Note: the PDK is modified. The flow below ran on ASAP7 with modified .lib files, in which the cells' delays, pin capacitances and power were randomly rescaled. The results are therefore not those of the original ASAP7. The other PDK files (.lef, .gds, wire RC) are unchanged.

--- src/rtl/commutation_sequencer_pkg.sv ---
`default_nettype none
// ============================================================================
// Module      : commutation_sequencer_pkg
// Description : Shared types and constants for the six-step commutation
//               sequencer. It holds the FSM state enum, the phase index type,
//               the 6-entry high/low phase commutation table and a helper
//               that advances a step index by one, wrapping modulo 6.
// Ports       : (package - none)
// Revision    : 1.0 - initial release
// ============================================================================
package commutation_sequencer_pkg;

    typedef enum logic [1:0] {
        ST_IDLE  = 2'd0,
        ST_RUN   = 2'd1,
        ST_DEAD  = 2'd2,
        ST_FAULT = 2'd3
    } state_e;

    // Phase index; its value is also the bit position in the 3-bit gate
    // vectors ({T, S, R}).
    typedef logic [1:0] phase_t;

    localparam phase_t c_ph_r = 2'd0;
    localparam phase_t c_ph_s = 2'd1;
    localparam phase_t c_ph_t = 2'd2;

    typedef struct packed {
        phase_t hi;   // phase whose high-side switch carries PWM
        phase_t lo;   // phase whose low-side switch is held on
    } comm_entry_t;

    // Step -> (high phase, low phase).
    localparam comm_entry_t [0:5] c_comm_table = '{
        '{hi: c_ph_r, lo: c_ph_s},   // 0: R/S
        '{hi: c_ph_r, lo: c_ph_t},   // 1: R/T
        '{hi: c_ph_s, lo: c_ph_t},   // 2: S/T
        '{hi: c_ph_s, lo: c_ph_r},   // 3: S/R
        '{hi: c_ph_t, lo: c_ph_r},   // 4: T/R
        '{hi: c_ph_t, lo: c_ph_s}    // 5: T/S
    };

    // Next step in the requested direction; forward wraps 5->0 and reverse
    // wraps 0->5. The caller must pass a step in the range 0..5.
    function automatic logic [2:0] step_advance(input logic [2:0] step,
                                                input logic       fwd);
        if (fwd) begin
            return (step == 3'd5) ? 3'd0 : step + 3'd1;
        end else begin
            return (step == 3'd0) ? 3'd5 : step - 3'd1;
        end
    endfunction

endpackage
`default_nettype wire

--- src/rtl/commutation_sequencer_dead_timer.sv ---
`default_nettype none
// ============================================================================
// Module      : dead_timer
// Description : Dead-time down counter. i_load loads DEAD_CYCLES; the counter
//               then decrements once per clock down to zero. o_done is high
//               in the last dead cycle, i.e. while the count equals 1, so the
//               edge on which o_done is seen ends a DEAD_CYCLES-long interval.
//               i_clr abandons an interval in progress.
// Ports       : clk     - clock
//               rst     - synchronous active-high reset
//               i_load  - start a new dead interval (wins over i_clr)
//               i_clr   - abandon the current interval
//               o_done  - the current cycle is the last dead cycle
// Revision    : 1.0 - initial release
// ============================================================================
module dead_timer #(
    parameter int unsigned DEAD_CYCLES = 8
) (
    input  logic clk,
    input  logic rst,
    input  logic i_load,
    input  logic i_clr,
    output logic o_done
);

    localparam int unsigned             c_cnt_w    = $clog2(DEAD_CYCLES + 1);
    localparam logic [c_cnt_w-1:0]      c_load_val = c_cnt_w'(DEAD_CYCLES);
    localparam logic [c_cnt_w-1:0]      c_one      = c_cnt_w'(1);

    logic [c_cnt_w-1:0] r_cnt;
    logic [c_cnt_w-1:0] w_cnt_d;

    always_comb begin
        w_cnt_d = r_cnt;
        if (i_load) begin
            w_cnt_d = c_load_val;
        end else if (i_clr) begin
            w_cnt_d = '0;
        end else if (r_cnt != '0) begin
            w_cnt_d = r_cnt - c_one;
        end
    end

    always_ff @(posedge clk) begin
        if (rst) begin
            r_cnt <= '0;
        end else begin
            r_cnt <= w_cnt_d;
        end
    end

    assign o_done = (r_cnt == c_one);

endmodule
`default_nettype wire

--- src/rtl/commutation_sequencer.sv ---
`default_nettype none
// ============================================================================
// Module      : commutation_sequencer
// Description : Six-step BLDC commutation sequencer with dead time between
//               steps, fault latching and registered, shoot-through-free gate
//               outputs.
// Ports       : clk                       - clock (rising edge)
//               rst                       - synchronous active-high reset
//               enable                    - run request (level)
//               dir                       - 1 = forward (+1), 0 = reverse (-1)
//               step_tick                 - one-cycle commutation advance request
//               duty                      - PWM gate for the active high side
//               fault                     - external fault level
//               HIN_R/HIN_S/HIN_T         - high-side drives, active high
//               LIN_R_n/LIN_S_n/LIN_T_n   - low-side drives, active low
//               rotate_state              - current commutation step 0..5
//               in_dead                   - sequencer is in dead time
//               step_drop                 - a step_tick was discarded
//               fault_latched             - sequencer is in FAULT
// Revision    : 1.0 - initial release
// ============================================================================
module commutation_sequencer #(
    parameter int unsigned DEAD_CYCLES = 8
) (
    input  logic       clk,
    input  logic       rst,
    input  logic       enable,
    input  logic       dir,
    input  logic       step_tick,
    input  logic       duty,
    input  logic       fault,
    output logic       HIN_R,
    output logic       HIN_S,
    output logic       HIN_T,
    output logic       LIN_R_n,
    output logic       LIN_S_n,
    output logic       LIN_T_n,
    output logic [2:0] rotate_state,
    output logic       in_dead,
    output logic       step_drop,
    output logic       fault_latched
);

    import commutation_sequencer_pkg::*;

    state_e      r_state;
    logic [2:0]  r_rot;
    logic        r_dir;
    logic [2:0]  r_hin;       // {T, S, R}
    logic [2:0]  r_lin_n;     // {T, S, R}
    logic        r_in_dead;
    logic        r_drop;
    logic        r_fault_latched;

    state_e      w_state_d;
    logic [2:0]  w_rot_d;
    logic        w_dir_d;
    logic [2:0]  w_hin_d;
    logic [2:0]  w_lin_n_d;
    logic        w_drop_d;
    logic        w_rot_bad;
    logic        w_timer_load;
    logic        w_timer_clr;
    logic        w_timer_done;
    comm_entry_t w_entry;

    dead_timer #(
        .DEAD_CYCLES (DEAD_CYCLES)
    ) u_dead_timer (
        .clk    (clk),
        .rst    (rst),
        .i_load (w_timer_load),
        .i_clr  (w_timer_clr),
        .o_done (w_timer_done)
    );

    always_comb begin
        w_state_d    = r_state;
        w_rot_d      = r_rot;
        w_dir_d      = r_dir;
        w_drop_d     = 1'b0;
        w_timer_load = 1'b0;
        w_rot_bad    = (r_rot > 3'd5);

        case (r_state)
            ST_IDLE: begin
                w_drop_d = step_tick;
                if (enable) begin
                    w_state_d = ST_RUN;
                end
            end
            ST_RUN: begin
                if (!enable) begin
                    w_state_d = ST_IDLE;
                end else if (step_tick) begin
                    w_state_d    = ST_DEAD;
                    w_timer_load = 1'b1;
                    w_dir_d      = dir;   // direction is frozen at the tick
                end
            end
            ST_DEAD: begin
                w_drop_d = step_tick;
                if (!enable) begin
                    // Abort: leave the step where it was.
                    w_state_d = ST_IDLE;
                end else if (w_timer_done) begin
                    w_state_d = ST_RUN;
                    w_rot_d   = step_advance(r_rot, r_dir);
                end
            end
            ST_FAULT: begin
                if (!fault && !enable) begin
                    w_state_d = ST_IDLE;
                end
            end
            default: begin
                w_state_d = ST_IDLE;
            end
        endcase

        // Fault outranks every other request, including a pending step.
        if (fault) begin
            w_state_d    = ST_FAULT;
            w_rot_d      = r_rot;
            w_drop_d     = 1'b0;
            w_timer_load = 1'b0;
        end

        if (w_rot_bad) begin
            w_rot_d = 3'd0;
        end

        // Gates are computed from the next state so they change on the same
        // edge as the state; duty is sampled here, giving one cycle latency.
        w_hin_d   = 3'b000;
        w_lin_n_d = 3'b111;
        w_entry   = c_comm_table[w_rot_d];
        if ((w_state_d == ST_RUN) && !w_rot_bad) begin
            w_hin_d[w_entry.hi]   = duty;
            w_lin_n_d[w_entry.lo] = 1'b0;
        end

        w_timer_clr = (w_state_d != ST_DEAD);
    end

    always_ff @(posedge clk) begin
        if (rst) begin
            r_state         <= ST_IDLE;
            r_rot           <= 3'd0;
            r_dir           <= 1'b0;
            r_hin           <= 3'b000;
            r_lin_n         <= 3'b111;
            r_in_dead       <= 1'b0;
            r_drop          <= 1'b0;
            r_fault_latched <= 1'b0;
        end else begin
            r_state         <= w_state_d;
            r_rot           <= w_rot_d;
            r_dir           <= w_dir_d;
            r_hin           <= w_hin_d;
            r_lin_n         <= w_lin_n_d;
            r_in_dead       <= (w_state_d == ST_DEAD);
            r_drop          <= w_drop_d;
            r_fault_latched <= (w_state_d == ST_FAULT);
        end
    end

    assign HIN_R         = r_hin[0];
    assign HIN_S         = r_hin[1];
    assign HIN_T         = r_hin[2];
    assign LIN_R_n       = r_lin_n[0];
    assign LIN_S_n       = r_lin_n[1];
    assign LIN_T_n       = r_lin_n[2];
    assign rotate_state  = r_rot;
    assign in_dead       = r_in_dead;
    assign step_drop     = r_drop;
    assign fault_latched = r_fault_latched;

endmodule
`default_nettype wire
--- config.mk ---
export PLATFORM = asap7
export DESIGN_NAME = commutation_sequencer
export DESIGN_NICKNAME = d
export VERILOG_FILES = /design/src/rtl/commutation_sequencer_pkg.sv /design/src/rtl/commutation_sequencer_dead_timer.sv /design/src/rtl/commutation_sequencer.sv
export SDC_FILE = /design/constraint.sdc
export NUM_CORES = 1
export LEC_CHECK = 0
export BC_NLDM_LIB_FILES = /design/modified/asap7sc7p5t_AO_RVT_FF_nldm_211120.lib /design/modified/asap7sc7p5t_INVBUF_RVT_FF_nldm_220122.lib /design/modified/asap7sc7p5t_OA_RVT_FF_nldm_211120.lib /design/modified/asap7sc7p5t_SIMPLE_RVT_FF_nldm_211120.lib /design/modified/asap7sc7p5t_SEQ_RVT_FF_nldm_220123.lib
export BUFFER_PORTS_ARGS = -buffer_cell BUFx4_ASAP7_75t_R
export CORE_ASPECT_RATIO = 1.5
export CORE_MARGIN = 1.5
export CORE_UTILIZATION = 55
export CORNER = BC
export DETAILED_ROUTE_END_ITERATION = 10
export GPL_ROUTABILITY_DRIVEN = 0
export PLACE_DENSITY = 0.8
export SETUP_SLACK_MARGIN = 20.0
export SKIP_LAST_GASP = 1
export SLEW_MARGIN = 20
export SYNTH_ARGS = -nofsm -noshare
export SYNTH_HDL_FRONTEND = slang
export SYNTH_SLANG_ARGS = --single-unit
--- constraint.sdc ---
# times in ps, capacitances in fF
create_clock -name clk -period 380 [get_ports clk]
set_clock_uncertainty 20 [all_clocks]
set_input_delay 19 -clock clk [delete_from_list [all_inputs] [get_ports clk]]
set_output_delay 19 -clock clk [all_outputs]
set_load 0.5 [all_outputs]
--- asap7_excerpts/config.mk ---
# From asap7/config.mk (excerpt)
# A value set with ?= is a default, which the design's own settings replace.
export DONT_USE_CELLS          = *x1p*_ASAP7* *xp*_ASAP7*
export DONT_USE_CELLS          += SDF* ICG*
export IO_PLACER_H             ?= M4
export IO_PLACER_V             ?= M5
export PLACE_DENSITY ?= 0.60
export MIN_ROUTING_LAYER       ?= M2
export MIN_CLK_ROUTING_LAYER   ?= M4
export MAX_ROUTING_LAYER       ?= M7
--- asap7_excerpts/tech.lef ---
# From asap7/lef/asap7_tech_1x_201209.lef (excerpt)
LAYER M2
  TYPE ROUTING ;
  DIRECTION HORIZONTAL ;
  WIDTH 0.018 ;
  PITCH 0.045 0.036 ;
END M2
LAYER M3
  TYPE ROUTING ;
  DIRECTION VERTICAL ;
  PITCH 0.036 ;
  WIDTH 0.018 ;
END M3
LAYER M4
  TYPE ROUTING ;
  DIRECTION HORIZONTAL ;
  PITCH 0.048 ;
  WIDTH 0.024 ;
END M4
LAYER M5
  TYPE ROUTING ;
  DIRECTION VERTICAL ;
  PITCH 0.048 ;
  WIDTH 0.024 ;
END M5
LAYER M6
  TYPE ROUTING ;
  DIRECTION HORIZONTAL ;
  PITCH 0.064 ;
  WIDTH 0.032 ;
END M6
LAYER M7
  TYPE ROUTING ;
  DIRECTION VERTICAL ;
  PITCH 0.064 ;
  WIDTH 0.032 ;
  TYPE ROUTING ;
  DIRECTION VERTICAL ;
END M7
# From asap7/lef/asap7sc7p5t_28_R_1x_220121a.lef (excerpt)
SITE asap7sc7p5t
  CLASS CORE ;
  SIZE 0.054 BY 0.270 ;
END asap7sc7p5t
--- asap7_excerpts/setRC.tcl ---
# From asap7/setRC.tcl (excerpt)
# Resistance in kohm and capacitance in fF, per um of wire. Final timing uses extracted values instead.
set_layer_rc -layer M2 -resistance 4.62311E-02 -capacitance 1.84542E-01
set_layer_rc -layer M3 -resistance 3.63251E-02 -capacitance 1.53955E-01
set_layer_rc -layer M4 -resistance 2.03083E-02 -capacitance 1.89434E-01
set_layer_rc -layer M5 -resistance 1.93005E-02 -capacitance 1.71593E-01
set_layer_rc -layer M6 -resistance 1.18619E-02 -capacitance 1.76146E-01
set_layer_rc -layer M7 -resistance 1.25311E-02 -capacitance 1.47030E-01
set_wire_rc -signal -resistance 3.23151E-02 -capacitance 1.73323E-01
set_wire_rc -clock -resistance 5.13971E-02 -capacitance 1.44549E-01
--- asap7_excerpts/modified/cells.lib ---
/* Modified .lib (not the original ASAP7 values) */
/* An excerpt, not the whole library; the values are the modified ones that the flow read. Cells:
   for some kinds of gate, the type with the most total area after synthesis of run 1. Some cells of
   the worst setup path after layout of run 1 are included. Some of that path's arcs have their
   delay table, with only the index points near the path's slews and loads. Of an arc's conditions,
   only those that set its delay on the path are kept. Further tables are examples, with their first
   few index points only. All files have the units and conditions of the first. Other cells,
   attributes and tables are omitted. */
/* /design/modified/asap7sc7p5t_AO_RVT_FF_nldm_211120.lib (modified) */
library (asap7sc7p5t_AO_RVT_FF_nldm_211120) {
  delay_model : table_lookup;
  capacitive_load_unit (1,ff);
  leakage_power_unit : "1pW";
  time_unit : "1ps";
  voltage_unit : "1V";
  input_threshold_pct_fall : 50;
  input_threshold_pct_rise : 50;
  nom_voltage : 0.77;
  output_threshold_pct_fall : 50;
  output_threshold_pct_rise : 50;
  slew_lower_threshold_pct_fall : 10;
  slew_lower_threshold_pct_rise : 10;
  slew_upper_threshold_pct_fall : 90;
  slew_upper_threshold_pct_rise : 90;
  lu_table_template (delay_template_7x7_x1) {
    variable_1 : input_net_transition;
    variable_2 : total_output_net_capacitance;
  }
  cell (AO21x1_ASAP7_75t_R) {
    area : 0.08748;
    leakage_power () {
      value : 140.246;
    }
    pin (Y) {
      direction : output;
      function : "(A1 * A2) + (B)";
      max_capacitance : 46.08;
    }
    pin (A1) {
      direction : input;
      capacitance : 0.632408;
    }
    pin (A2) {
      direction : input;
      capacitance : 0.646856;
    }
    pin (B) {
      direction : input;
      capacitance : 0.647152;
    }
  }
  cell (AOI221x1_ASAP7_75t_R) {
    area : 0.20412;
    pin (Y) {
      direction : output;
      function : "(!A1 * !B1 * !C) + (!A1 * !B2 * !C) + (!A2 * !B1 * !C) + (!A2 * !B2 * !C)";
      max_capacitance : 46.08;
      timing () {
        related_pin : "A2";
        timing_sense : negative_unate;
        timing_type : combinational;
        when : "(A1 * !B1 * !B2 * !C)";
        cell_fall (delay_template_7x7_x1) {
          index_1 ("40, 80");
          index_2 ("1.44, 2.88, 5.76, 11.52");
          values ( \
            "28.2344, 36.6382, 52.118, 82.2691", \
            "35.2751, 44.5218, 61.9145, 92.9669" \
          );
        }
      }
    }
    pin (A1) {
      direction : input;
      capacitance : 0.995176;
    }
    pin (A2) {
      direction : input;
      capacitance : 0.948303;
    }
    pin (B1) {
      direction : input;
      capacitance : 0.997619;
    }
    pin (B2) {
      direction : input;
      capacitance : 0.955942;
    }
    pin (C) {
      direction : input;
      capacitance : 0.972408;
    }
  }
}
/* /design/modified/asap7sc7p5t_INVBUF_RVT_FF_nldm_220122.lib (modified) */
library (asap7sc7p5t_INVBUF_RVT_FF_nldm_211120) {
  lu_table_template (delay_template_7x7_x1) {
    variable_1 : input_net_transition;
    variable_2 : total_output_net_capacitance;
  }
  power_lut_template (power_template_7x7_x1) {
    variable_1 : input_transition_time;
    variable_2 : total_output_net_capacitance;
  }
  cell (BUFx6f_ASAP7_75t_R) {
    area : 0.1458;
    leakage_power () {
      value : 370.521;
    }
    pin (Y) {
      direction : output;
      function : "A";
      max_capacitance : 184.32;
      timing () {
        related_pin : "A";
        timing_sense : positive_unate;
        timing_type : combinational;
        cell_rise (delay_template_7x7_x1) {
          index_1 ("5, 10, 20");
          index_2 ("2.88, 5.76");
          values ( \
            "18.111, 20.8628", \
            "20.6634, 23.4014", \
            "24.7704, 27.5402" \
          );
        }
      }
    }
    pin (A) {
      direction : input;
      capacitance : 1.42648;
    }
  }
  cell (INVx1_ASAP7_75t_R) {
    area : 0.04374;
    leakage_power () {
      value : 51.8598;
    }
    pin (Y) {
      direction : output;
      function : "!A";
      max_capacitance : 46.08;
      timing () {
        related_pin : "A";
        timing_sense : negative_unate;
        timing_type : combinational;
        cell_rise (delay_template_7x7_x1) {
          index_1 ("20, 40, 80, 160");
          index_2 ("1.44, 2.88");
          values ( \
            "16.0609, 22.3433", \
            "21.3868, 29.8026", \
            "28.8984, 40.1168", \
            "39.3444, 54.2916" \
          );
        }
      }
      internal_power () {
        related_pin : "A";
        rise_power (power_template_7x7_x1) {
          index_1 ("5, 10");
          index_2 ("0.72, 1.44, 2.88");
          values ( \
            "0.184215, 0.189724, 0.194245", \
            "0.177367, 0.180683, 0.184039" \
          );
        }
      }
    }
    pin (A) {
      direction : input;
      capacitance : 0.847808;
    }
  }
}
/* /design/modified/asap7sc7p5t_OA_RVT_FF_nldm_211120.lib (modified) */
library (asap7sc7p5t_OA_RVT_FF_nldm_211120) {
  lu_table_template (delay_template_7x7_x1) {
    variable_1 : input_net_transition;
    variable_2 : total_output_net_capacitance;
  }
  power_lut_template (power_template_7x7_x1) {
    variable_1 : input_transition_time;
    variable_2 : total_output_net_capacitance;
  }
  cell (OA21x2_ASAP7_75t_R) {
    area : 0.10206;
    leakage_power () {
      value : 161.014;
    }
    pin (Y) {
      direction : output;
      function : "(A1 * B) + (A2 * B)";
      max_capacitance : 92.16;
      timing () {
        related_pin : "A1";
        timing_sense : positive_unate;
        timing_type : combinational;
        cell_rise (delay_template_7x7_x1) {
          index_1 ("5, 10, 20");
          index_2 ("1.44, 2.88");
          values ( \
            "22.4077, 26.0333", \
            "24.5015, 28.1279", \
            "28.5159, 32.1049" \
          );
        }
      }
      internal_power () {
        related_pin : "B";
        when : "(!A1 * A2)";
        rise_power (power_template_7x7_x1) {
          index_1 ("5, 10, 20");
          index_2 ("1.44, 2.88, 5.76");
          values ( \
            "0.311751, 0.326178, 0.342255", \
            "0.30328, 0.316749, 0.333681", \
            "0.296451, 0.30609, 0.312027" \
          );
        }
      }
    }
    pin (A1) {
      direction : input;
      capacitance : 0.643091;
    }
    pin (A2) {
      direction : input;
      capacitance : 0.67443;
    }
    pin (B) {
      direction : input;
      capacitance : 0.661774;
    }
  }
}
/* /design/modified/asap7sc7p5t_SIMPLE_RVT_FF_nldm_211120.lib (modified) */
library (asap7sc7p5t_SIMPLE_RVT_FF_nldm_250407) {
  lu_table_template (delay_template_7x7) {
    variable_1 : input_net_transition;
    variable_2 : total_output_net_capacitance;
  }
  cell (AND3x1_ASAP7_75t_R) {
    area : 0.08748;
    cell_leakage_power : 57.3892;
    leakage_power () {
      value : 57.3892;
    }
    pin (Y) {
      direction : output;
      function : "(A * B * C)";
      max_capacitance : 46.08;
      timing () {
        related_pin : "B";
        timing_sense : positive_unate;
        timing_type : combinational;
        cell_rise (delay_template_7x7) {
          index_1 ("20, 40, 80");
          index_2 ("0.72, 1.44");
          values ( \
            "28.7816, 32.6203", \
            "32.7509, 36.6933", \
            "38.5618, 42.5824" \
          );
        }
      }
    }
    pin (A) {
      direction : input;
      capacitance : 0.712121;
    }
    pin (B) {
      direction : input;
      capacitance : 0.667567;
    }
    pin (C) {
      direction : input;
      capacitance : 0.703505;
    }
  }
  cell (AND4x2_ASAP7_75t_R) {
    area : 0.11664;
    pin (Y) {
      direction : output;
      function : "(A * B * C * D)";
      max_capacitance : 92.16;
      timing () {
        related_pin : "B";
        timing_sense : positive_unate;
        timing_type : combinational;
        cell_rise (delay_template_7x7) {
          index_1 ("20, 40, 80");
          index_2 ("2.88, 5.76, 11.52, 23.04");
          values ( \
            "46.0207, 53.8401, 67.0393, 90.6484", \
            "51.6224, 59.5272, 72.7865, 96.4592", \
            "59.9504, 67.9527, 81.4021, 105.427" \
          );
        }
      }
      timing () {
        related_pin : "C";
        timing_sense : positive_unate;
        timing_type : combinational;
        cell_rise (delay_template_7x7) {
          index_1 ("10, 20, 40, 80");
          index_2 ("2.88, 5.76, 11.52, 23.04");
          values ( \
            "44.1514, 51.9783, 65.1785, 88.7848", \
            "46.2774, 54.0989, 67.301, 90.9097", \
            "50.1545, 58.0557, 71.3084, 94.981", \
            "56.3091, 64.2756, 77.7705, 101.689" \
          );
        }
      }
    }
    pin (A) {
      direction : input;
      capacitance : 0.715964;
    }
    pin (B) {
      direction : input;
      capacitance : 0.66887;
    }
    pin (C) {
      direction : input;
      capacitance : 0.66639;
    }
    pin (D) {
      direction : input;
      capacitance : 0.685717;
    }
  }
  cell (NAND3x1_ASAP7_75t_R) {
    area : 0.16038;
    cell_leakage_power : 93.8802;
    leakage_power () {
      value : 93.8802;
    }
    pin (Y) {
      direction : output;
      function : "(!A) + (!B) + (!C)";
      max_capacitance : 46.08;
      timing () {
        related_pin : "A";
        timing_sense : negative_unate;
        timing_type : combinational;
        cell_rise (delay_template_7x7) {
          index_1 ("5, 10");
          index_2 ("0.72, 1.44, 2.88");
          values ( \
            "11.1935, 14.5802, 20.9852", \
            "13.7045, 17.0099, 23.42" \
          );
        }
      }
    }
    pin (A) {
      direction : input;
      capacitance : 1.42068;
    }
    pin (B) {
      direction : input;
      capacitance : 1.38196;
    }
    pin (C) {
      direction : input;
      capacitance : 1.33341;
    }
  }
  cell (NOR2x1_ASAP7_75t_R) {
    area : 0.08748;
    cell_leakage_power : 54.5888;
    leakage_power () {
      value : 54.5888;
    }
    pin (Y) {
      direction : output;
      function : "(!A * !B)";
      max_capacitance : 46.08;
      timing () {
        related_pin : "A";
        timing_sense : negative_unate;
        timing_type : combinational;
        cell_rise (delay_template_7x7) {
          index_1 ("5, 10, 20");
          index_2 ("0.72, 1.44, 2.88");
          values ( \
            "6.52121, 8.33682, 11.8879", \
            "7.69256, 9.56612, 13.135", \
            "9.20163, 11.4354, 15.401" \
          );
        }
      }
    }
    pin (A) {
      direction : input;
      capacitance : 1.37269;
    }
    pin (B) {
      direction : input;
      capacitance : 1.39128;
    }
  }
  cell (OR3x1_ASAP7_75t_R) {
    area : 0.08748;
    cell_leakage_power : 69.8944;
    leakage_power () {
      value : 69.8944;
    }
    pin (Y) {
      direction : output;
      function : "(A) + (B) + (C)";
      max_capacitance : 46.08;
      timing () {
        related_pin : "A";
        timing_sense : positive_unate;
        timing_type : combinational;
        cell_rise (delay_template_7x7) {
          index_1 ("5, 10, 20");
          index_2 ("0.72, 1.44, 2.88");
          values ( \
            "15.9768, 19.3058, 25.5453", \
            "18.2275, 21.5606, 27.8122", \
            "21.3018, 24.6829, 31.02" \
          );
        }
      }
    }
    pin (A) {
      direction : input;
      capacitance : 0.830193;
    }
    pin (B) {
      direction : input;
      capacitance : 0.778747;
    }
    pin (C) {
      direction : input;
      capacitance : 0.82076;
    }
  }
  cell (XNOR2x2_ASAP7_75t_R) {
    area : 0.16038;
    cell_leakage_power : 233.091;
    leakage_power () {
      value : 233.091;
    }
    pin (Y) {
      direction : output;
      function : "(A * B) + (!A * !B)";
      max_capacitance : 92.16;
      timing () {
        related_pin : "A";
        timing_sense : non_unate;
        timing_type : combinational;
        cell_rise (delay_template_7x7) {
          index_1 ("5, 10, 20");
          index_2 ("1.44, 2.88");
          values ( \
            "21.7721, 24.1528", \
            "22.9852, 25.3717", \
            "25.1085, 27.4919" \
          );
        }
      }
    }
    pin (A) {
      direction : input;
      capacitance : 1.158;
    }
    pin (B) {
      direction : input;
      capacitance : 1.08534;
    }
  }
}
/* /design/modified/asap7sc7p5t_SEQ_RVT_FF_nldm_220123.lib (modified) */
library (asap7sc7p5t_SEQ_RVT_FF_nldm_220123) {
  lu_table_template (delay_template_7x7) {
    variable_1 : input_net_transition;
    variable_2 : total_output_net_capacitance;
  }
  power_lut_template (passive_power_template_7x1) {
    variable_1 : input_transition_time;
  }
  cell (DFFHQNx1_ASAP7_75t_R) {
    area : 0.2916;
    leakage_power () {
      value : 144.67;
    }
    pin (QN) {
      direction : output;
      function : "IQN";
      max_capacitance : 46.08;
      timing () {
        related_pin : "CLK";
        timing_sense : non_unate;
        timing_type : rising_edge;
        cell_fall (delay_template_7x7) {
          index_1 ("40, 80, 160");
          index_2 ("1.44, 2.88, 5.76");
          values ( \
            "56.701, 64.145, 75.5766", \
            "63.3754, 70.8152, 82.257", \
            "72.0384, 79.4827, 90.9294" \
          );
        }
      }
    }
    pin (CLK) {
      direction : input;
      capacitance : 0.558551;
      internal_power () {
        when : "(!D * !QN)";
        fall_power (passive_power_template_7x1) {
          index_1 ("5, 10");
          values ( \
            "1.37958, 1.36845" \
          );
        }
      }
    }
    pin (D) {
      direction : input;
      capacitance : 0.664844;
    }
    ff (IQN,IQNN) {
      clocked_on : "CLK";
      next_state : "!D";
    }
  }
}
The following results are with the modified .lib, not the original.
# The excerpt's cells in the synthesized netlist of run 1
# synth_cells_by_type
lib_cell	count	area_um2
DFFHQNx1	19	5.540
INVx1	25	1.094
OA21x2	8	0.816
AND3x1	9	0.787
AO21x1	6	0.525
NAND3x1	3	0.481
XNOR2x2	3	0.481
AND4x2	4	0.467
NOR2x1	4	0.350
OR3x1	3	0.262
AOI221x1	1	0.204
BUFx6f	1	0.146
other types (12)	26	2.712
all cells	112	13.866

# Slew, load and delay along the final worst setup path of run 1
# Extracted parasitics: loads include the wires, and delays are computed at the effective capacitance, not at the whole load.
# layout_launch
path_kind	register to register
launch_clk_at_ps	58.5
# layout_arcs
lib_cell	arc	edge_in_out	wire_delay_in_ps	in_slew_ps	output_load_fF	arc_delay_ps	out_arrival_ps
DFFHQNx1	CLK -> QN	rise -> fall	0.0	44.2	5.26	74.0	132.6
INVx1	A -> Y	fall -> rise	0.6	48.4	1.48	23.2	156.3
AND4x2	C -> Y	rise -> rise	0.1	28.1	6.24	56.4	212.8
AOI221x1	A2 -> Y	rise -> fall	0.7	40.6	2.94	37.0	250.4
INVx1	A -> Y	fall -> rise	0.2	52.3	1.50	24.1	274.7
AND4x2	B -> Y	rise -> rise	0.1	29.2	6.62	58.1	332.8
AND3x1	B -> Y	rise -> rise	0.7	42.1	0.76	33.3	366.9
# layout_path_end
arrival_ps	366.9
required_ps	405.5
setup_slack_ps	38.6

The following results are with the modified .lib, not the original.
==> results of run 1 <==
sequential cells by signal, indices dropped and copies added, names as in the netlist:
register,count
fault_latched,1
in_dead,1
r_dir,1
r_hin,3
r_lin_n,3
r_state,2
rotate_state,3
step_drop,1
u_dead_timer.r_cnt,4
cell families (layout without fill, tap and decap cells):
logic type             after synthesis  count (layout)  share of synthesized area [%]
AO/OA/AOI/OAI                       22              22                           18.1
XOR/XNOR                             3               3                           3.47
buffers and inverters               27              57                           9.46
flip-flops                          19              19                           40.0
AND/OR/NAND/NOR                     41              41                           29.0
Yosys cell counts:
library cell	number
NAND2x1	5
OR4x1	1
NOR2x1	4
AND3x2	3
OR2x2	2
BUFx2	1
INVx1	25
AOI221x1	1
NAND3x1	3
AND4x1	1
AOI22x1	1
XNOR2x2	3
OR4x2	1
OA211x2	3
DFFHQNx1	19
OA21x2	8
AND4x2	4
AND2x2	5
AOI211x1	2
AO32x1	1
AND3x1	9
AO21x1	6
BUFx6f	1
OR3x1	3
final cells by class:
class | instances | area (µm²)
Sequential cell | 19 | 5.54
Multi-Input combinational cell | 66 | 7.01
Clock buffer | 4 | 0.656
Timing Repair Buffer | 28 | 2.57
Fill cell | 126 | 5.90
Inverter | 25 | 1.09
Tap cell | 44 | 1.28
routing by layer:
layer | global-route usage, % | part of all wire, %
M4 | 1.23 | 6.8
M3 | 11.0 | 56
M5 | 2.49 | 4.2
M7 | 0 | 0
M2 | 8.14 | 32
M6 | 0 | 0
how the worst min path moves through the flow:
| stage | start | endpoint | slack, ps |
|---|---|---|---|
| after floorplan | rst | r_state[0] | -7 |
| after global placement | rst | r_state[0] | 27 |
| final | fault | step_drop | 3 |
| after CTS | fault | step_drop | 0.4 |
| after detailed placement | rst | r_state[0] | 26 |
| after global routing | fault | step_drop | 1 |
timing repair:
action,4_1_cts,5_1_grt
endpoints found under the hold margin,12,0
hold buffers,10,0
setup buffers,0,0
where the power goes:
group          leakage (nW)  internal [mW]  switching (mW)
Clock                 0.834         0.0532          0.0269
Combinational          10.6         0.0119         0.00788
Sequential             2.88          0.146         0.00140
Total                  14.3          0.211          0.0362
worst reg2reg max path, stage by stage, from the launching register on:
cell and delay [ps]:
DFFHQNx1 74, INVx1 24, AND4x2 56, AOI221x1 38, INVx1 24, AND4x2 58
AND3x1 34
per-stage QoR:
step | total power [mW] | worst slack [ps] | hold WS (ps) | std cells
final | 0.247 | 38.6 | 2.83 | 186
after global routing | 0.251 | 28.1 | 1.29 | 186
after CTS | 0.248 | 41.0 | 0.416 | 186
after detailed placement | 0.169 | 49.2 | 25.7 | 172
after global placement | 0.169 | 53.9 | 27.1 | 172
after floorplan | 0.163 | 56.6 | -7.28 | 112
==> results.json, run 1 <==
{
  "layout-drive-gt1-share_pct": 43.0,
  "ctsLongestPathBuffers": 2,
  "tns_ps": 0,
  "period_minus_slack_ps": 341,
  "clock_latency_ps": 58,
  "cts_sinks": 19,
  "viasPerCell": 5.48,
  "cts_made_buffers": 3,
  "synth_top_area_share_pct": 40.0,
  "r2r_start": "u_dead_timer.r_cnt[0]",
  "final_common_cell": "INVx1",
  "end_kind": "register",
  "first_pass_iters": 4,
  "rrSetupSlack_ps": 39,
  "cp-endpoint": "r_hin[0]",
  "drc_errors": 0,
  "wl_m3_um": 132,
  "arrival_ps": 367,
  "core_um2": 24.1,
  "wl_per_cell_um": 1.27,
  "ios": 19,
  "io_buffers": 18,
  "cts_root_buffer": "BUFx2",
  "holdPathStages": 4,
  "wirelength_um": 237,
  "min_path_type": "in2reg",
  "fmax_ghz": 2.93,
  "critPathKind": "reg2reg",
  "cts_tree": "built",
  "design_area_um2": 18.2,
  "crit_required_ps": 406,
  "synth_area_leader_cell": "DFFHQNx1",
  "grtUsageTotal_pct": 4.78,
  "min_period_over_period_pct": 89.8,
  "syn_area_um2": 13.9,
  "rows": 22,
  "slew_viol_final": 0,
  "crit_slowest_cell": "DFFHQNx1",
  "path_delay_family": "simple AND/OR/NAND/NOR gates",
  "ys_ff_latch": 19,
  "ys_types": 24,
  "crit_chain": "INVx1, AND4x2, AOI221x1, INVx1, AND4x2, AND3x1",
  "dieWidth_um": 7.10,
  "first_global_vias": 1018,
  "synth_warnings": 1,
  "diodes": 0,
  "worstPathMaxFanout": 6,
  "hpwl_um": 198,
  "hold_viol_final": 0,
  "startpoint_type": "register",
  "first_iter_violations": 51,
  "dieArea_um2": 64.9,
  "cts.reportedPaths.clkPinSlew_ps": 44,
  "grt_setup_unrepaired": "no",
  "syn2layout_area_growth_pct": 30.9,
  "synth_fp_nets": 119,
  "die_y_um": 9.15,
  "startpoint": "u_dead_timer.r_cnt[0]",
  "grt_max_degree": 13,
  "synthCells": 112,
  "power.density_mw_per_mm2": 13600,
  "syn_avg_cell_area_um2": 0.124,
  "vias": 1020,
  "initial_core_util_pct": 57.6,
  "cts_resized": 0,
  "grt_pass1_wl_um": 410,
  "cp.depth": 6,
  "postRouteAntennaNets": 0,
  "reg2reg_to": "r_hin[0]",
  "slew-limit-headroom_pct": 79.0,
  "maxCapViolCount": 0,
  "htree_num_levels": 1,
  "reg2regPathDepth": 6,
  "yosysSeqAreaShare_pct": 40.0,
  "p_leak_nw": 14.3,
  "critical_path.max_stage_delay_ps": 74,
  "status": "finished, final reports clean",
  "setup_violations": 0,
  "crit_buf_inv": 2,
  "ir_drop_v": 0.00683,
  "synthTopCellsByArea": "DFFHQNx1 40%, INVx1 7.9%, OA21x2 5.9%",
  "placed_cell_area_um2": 16.8,
  "drt-m2-wl_um": 77,
  "m4WireLength_um": 16,
  "finish.utilization_pct": 75.5,
  "fin_nets": 150,
  "layout_common_cells": "25 x INVx1, 19 x DFFHQNx1, 18 x BUFx4",
  "grt.overflow.total": 0,
  "tightest_slew_ps": 67.4
}
(Power assumes the default switching activity.)
==> run 2: changes to the inputs <==
--- a/config.mk
+++ b/config.mk
@@ -6,7 +6,7 @@
 export NUM_CORES = 1
 export LEC_CHECK = 0
 export BC_NLDM_LIB_FILES = /design/modified/asap7sc7p5t_AO_RVT_FF_nldm_211120.lib /design/modified/asap7sc7p5t_INVBUF_RVT_FF_nldm_220122.lib /design/modified/asap7sc7p5t_OA_RVT_FF_nldm_211120.lib /design/modified/asap7sc7p5t_SIMPLE_RVT_FF_nldm_211120.lib /design/modified/asap7sc7p5t_SEQ_RVT_FF_nldm_220123.lib
-export BUFFER_PORTS_ARGS = -buffer_cell BUFx4_ASAP7_75t_R
+export BUFFER_PORTS_ARGS = -buffer_cell BUFx3_ASAP7_75t_R
 export CORE_ASPECT_RATIO = 1.5
 export CORE_MARGIN = 1.5
 export CORE_UTILIZATION = 55
The following results are with the modified .lib, not the original.
==> run 2 against run 1 <==
  * Global-route usage is 0.48 points higher
  * Hold slack better by 0.54 ps
  * Sequential power barely moved
  * Clock-buffer cell count did not move
  * Wire length rose by 12%
  * Utilization is 0.12 points higher
  * Register-to-register slack better by 2 ps
  * Sequential cell count did not move
  * Critical path depth unchanged
  * Fmax increased by 0.68%
  * First-iteration DRC count is 71% lower
  * Sequential share of layout area about the same
  * Highest routed layer unchanged
==> results.json, run 2 (synthesized netlist as in run 1, its figures left out) <==
{
  "final_common_cell": "INVx1",
  "p_leak_nw": 14.3,
  "seqCellArea_um2": 5.54,
  "multi_input_area_um2": 7.01,
  "fmax_ghz": 2.95,
  "core_um2": 24.1,
  "wl_m3_um": 156,
  "arrival_ps": 366,
  "rows": 22,
  "crit_buf_inv": 2,
  "crit_required_ps": 407,
  "cts_setup_buffers": 0,
  "min_path_type": "in2reg",
  "io_buffers": 18,
  "wirelength_um": 266,
  "p_total_uw": 248,
  "hpwl_um": 207,
  "largest-register": "u_dead_timer.r_cnt",
  "die_y_um": 9.15,
  "first_iter_violations": 15,
  "grt_setup_unrepaired": "no",
  "viasPerCell": 5.65,
  "drc_errors": 0,
  "cts_tree": "built",
  "htree_num_levels": 1,
  "slew_viol_final": 0,
  "startpoint_type": "register",
  "m4WireLength_um": 15,
  "grtUsageTotal_pct": 5.26,
  "dp_cells": 172,
  "maxCapViolCount": 0,
  "critPathKind": "reg2reg",
  "ir_drop_v": 0.00669,
  "ios": 19,
  "diodes": 0,
  "status": "finished, final reports clean",
  "grt_pass1_wl_um": 443,
  "period_minus_slack_ps": 339,
  "cts_root_buffer": "BUFx2",
  "cts.reportedPaths.clkPinSlew_ps": 45,
  "fin_cells": 190,
  "min_period_over_period_pct": 89.2,
  "cts_made_buffers": 3,
  "path_delay_family": "simple AND/OR/NAND/NOR gates",
  "layout_common_cells": "25 x INVx1, 19 x DFFHQNx1, 18 x BUFx3",
  "fin_nets": 154,
  "first_global_vias": 1038,
  "crit_chain": "INVx1, AND4x2, AOI221x1, INVx1, AND4x2, AND3x1",
  "slew-limit-headroom_pct": 78.4,
  "worstPathMaxFanout": 6,
  "grt_max_degree": 13,
  "first_pass_iters": 4,
  "clock_latency_ps": 60,
  "postRouteAntennaNets": 0,
  "vias": 1074,
  "tns_ps": 0,
  "setup_violations": 0,
  "grt.overflow.total": 0,
  "fillers": 129,
  "drt-m2-wl_um": 80,
  "critical_path.max_stage_delay_ps": 74,
  "dieArea_um2": 64.9,
  "ctsLongestPathBuffers": 2,
  "hold_viol_final": 0,
  "wl_per_cell_um": 1.40,
  "tightest_slew_ps": 69.1,
  "end_kind": "register",
  "dieWidth_um": 7.10,
  "largest_register_ffs": 4,
  "power.density_mw_per_mm2": 13600,
  "initial_core_util_pct": 57.6,
  "syn2layout_area_growth_pct": 31.1,
  "cts_resized": 0,
  "layout-drive-gt1-share_pct": 44.5,
  "crit_slowest_cell": "DFFHQNx1",
  "cts_sinks": 19
}
## run 2: what timing repair did
action,CTS,global route
endpoints found under the setup margin,0,0
hold buffers,14,0
hold endpoints to repair,15,0
## run 2: final timing paths
kind                         startpoint          to  cells past startpoint  slack (ps)
setup reg to reg  u_dead_timer.r_cnt[0]    r_hin[0]                      6          41
hold reg to reg         rotate_state[2]  r_lin_n[2]                      1          47
hold / removal                step_tick   step_drop                      4           3
setup / recovery  u_dead_timer.r_cnt[0]    r_hin[0]                      6          41
## run 2: worst register-to-register path, stage delays in order (launching register included)
cell and delay [ps]:
DFFHQNx1 74, INVx1 23, AND4x2 56, AOI221x1 37
INVx1 24, AND4x2 58, AND3x1 34
## run 2: report_power, final
part	switching (mW)	internal [mW]
clock	0.0274	0.0531
sequential	0.00145	0.146
combinational	0.00842	0.0121
total	0.0372	0.211
## run 2: area by class of cell
cell class	instances	share of cell area (%)
timing repair buffer	32	14.3
multi-input combinational	66	38.6
tap	44	7.06
clock buffer	4	3.61
sequential	19	30.5
inverter	25	6.01
## run 2: metrics by stage
| step | setup slack, ps | instance area, µm² | hold slack [ps] | util, % |
|---|---|---|---|---|
| global route | 30.8 | 18.2 | 2.19 | 75.6 |
| floorplan | 56.6 | 13.9 | -7.28 | - |
| finish | 40.9 | 18.2 | 3.37 | 75.6 |
| global placement | 54.1 | 16.5 | 19.5 | 68.6 |
| detailed placement | 50.5 | 16.5 | 18.3 | 68.6 |
| CTS | 42.4 | 18.2 | 0.738 | 75.6 |
## run 2: metal layers
metal  GRT usage [%]  up-vias  share of wire (%)
M7                 0        -                  0
M6                 0        0                  0
M5              2.81        0                4.9
M4              1.55       15                5.6
M3              12.6       51                 59
M2              8.14      568                 30
M1                 -      440                  -
==> run 3: changes to the inputs <==
--- a/config.mk
+++ b/config.mk
@@ -13,7 +13,8 @@
 export CORNER = BC
 export DETAILED_ROUTE_END_ITERATION = 10
 export GPL_ROUTABILITY_DRIVEN = 0
-export PLACE_DENSITY = 0.8
+export MAX_ROUTING_LAYER = M5
+export PLACE_DENSITY = 0.89
 export SETUP_SLACK_MARGIN = 20.0
 export SKIP_LAST_GASP = 1
 export SLEW_MARGIN = 20
The following results are with the modified .lib, not the original.
==> run 3 against run 2 <==
  * Sequential cell count did not move
  * First-iteration DRC count rose to 3.7 times the previous value
  * Die area did not move
  * Clock power shrank 0.6%
  * Total power down 0.21%
  * Via count is 3.5% lower
  * Clock-buffer cell count did not move
  * Wire length is 6.4% lower
  * Worst setup slack got worse by 5.4 ps
  * Critical path type unchanged
  * Critical endpoint is now r_hin[2]
  * Highest routed layer unchanged
==> results.json, run 3 (synthesized netlist as in run 1, its figures left out) <==
{
  "status": "finished, final reports clean",
  "grt_pass1_wl_um": 422,
  "p_leak_nw": 14.3,
  "crit_slowest_cell": "DFFHQNx1",
  "ir_drop_v": 0.00600,
  "power.density_mw_per_mm2": 13600,
  "io_buffers": 18,
  "fmax_ghz": 2.90,
  "cts_resized": 0,
  "end_kind": "register",
  "arrival_ps": 371,
  "ios": 19,
  "cts_sinks": 19,
  "htree_num_levels": 1,
  "crit_buf_inv": 2,
  "power_frac_comb_pct": 8.3,
  "wirelength_um": 249,
  "cts_root_buffer": "BUFx2",
  "cts_setup_buffers": 0,
  "worstPathMaxFanout": 6,
  "tns_ps": 0,
  "switchingPower_uw": 36.7,
  "diodes": 0,
  "critPathKind": "reg2reg",
  "core_um2": 24.1,
  "p_int_uw": 211,
  "grt_setup_unrepaired": "no",
  "grtUsageTotal_pct": 6.44,
  "grt_max_degree": 13,
  "maxCapViolCount": 0,
  "p_total_uw": 248,
  "die_y_um": 9.15,
  "wl_per_cell_um": 1.31,
  "clock_latency_ps": 60,
  "layout-drive-gt1-share_pct": 44.5,
  "p_seq_share_pct": 59.4,
  "vias": 1036,
  "largest-register": "u_dead_timer.r_cnt",
  "crit_chain": "INVx1, AND4x2, AOI221x1, INVx1, AND4x2, AND3x1",
  "drc_errors": 0,
  "viasPerCell": 5.45,
  "fillers": 122,
  "crit_required_ps": 406,
  "setup_violations": 0,
  "hpwl_um": 200,
  "cts_tree": "built",
  "cts.reportedPaths.clkPinSlew_ps": 45,
  "ctsLongestPathBuffers": 2,
  "min_path_type": "in2reg",
  "dieWidth_um": 7.10,
  "largest_register_ffs": 4,
  "netSwitchingFraction_pct": 14.8,
  "cts_made_buffers": 3,
  "postRouteAntennaNets": 0,
  "layout_common_cells": "25 x INVx1, 19 x DFFHQNx1, 18 x BUFx3",
  "dieArea_um2": 64.9,
  "p_clk_share_pct": 32.3,
  "fin_nets": 154,
  "final_common_cell": "INVx1",
  "startpoint_type": "register",
  "slew-limit-headroom_pct": 78.8,
  "first_iter_violations": 56,
  "slew_viol_final": 0,
  "rows": 22,
  "cts-hold-fix-buffers": 14,
  "first_global_vias": 1045,
  "syn2layout_area_growth_pct": 31.1,
  "hold_viol_final": 0,
  "grt.overflow.total": 0,
  "min_period_over_period_pct": 90.6,
  "critical_path.max_stage_delay_ps": 74,
  "period_minus_slack_ps": 344,
  "tightest_slew_ps": 67.8,
  "path_delay_family": "simple AND/OR/NAND/NOR gates",
  "first_pass_iters": 2,
  "initial_core_util_pct": 57.6
}
-- run 3: path summary, 6_finish.rpt --
path                                             from    endpoint  slack, ps  cells past startpoint
worst min-delay path                        step_tick   step_drop          1                      4
worst max-delay path            u_dead_timer.r_cnt[0]    r_hin[2]         36                      6
worst max register to register  u_dead_timer.r_cnt[0]    r_hin[2]         36                      6
worst min register to register        rotate_state[2]  r_lin_n[2]         47                      1
-- run 3: layout make-up --
cell class | instances | area [µm²] | share of cell area [%]
clock buffers | 4 | 0.656 | 3.61
inverters | 25 | 1.09 | 6.01
multi-input cells | 66 | 7.01 | 38.6
flip-flops and latches | 19 | 5.54 | 30.5
well taps | 44 | 1.28 | 7.06
repair buffers | 32 | 2.60 | 14.3
-- run 3: routing by layer --
layer	GRT usage (%)	up-vias	wire [µm]
M6	-	0	0
M4	1.49	11	14
M7	-	-	0
M2	8.54	545	83
M3	11.6	40	142
M1	-	440	-
M5	1.93	0	8
-- run 3: worst reg2reg max path, delay by kind of cell (launching register included) --
family                 cells  stage delay [ps]
AO/OA/AOI/OAI              1               39
AND/OR/NAND/NOR            3              149
buffers and inverters      2               49
flip-flops                 1               74
-- run 3: power by group through the flow --
stage	clock network [mW]	registers (mW)	logic [mW]
after floorplan	0	0.152	0.0110
after global placement	0	0.152	0.0162
after detailed placement	0	0.152	0.0164
after CTS	0.0804	0.147	0.0202
after global routing	0.0827	0.148	0.0211
final	0.0800	0.147	0.0205
-- run 3: through the flow --
| step | cells | area, µm² | worst slack [ps] | hold WS [ps] | utilization, % |
|---|---|---|---|---|---|
| after floorplan | 112 | 13.9 | 56.6 | -7.28 | - |
| after global placement | 172 | 16.5 | 54.2 | 19.1 | 68.6 |
| after detailed placement | 172 | 16.5 | 47.4 | 18.4 | 68.6 |
| after CTS | 190 | 18.2 | 37.4 | 1.44 | 75.6 |
| after global routing | 190 | 18.2 | 30.0 | 0.990 | 75.6 |
| final | 190 | 18.2 | 35.5 | 1.33 | 75.6 |
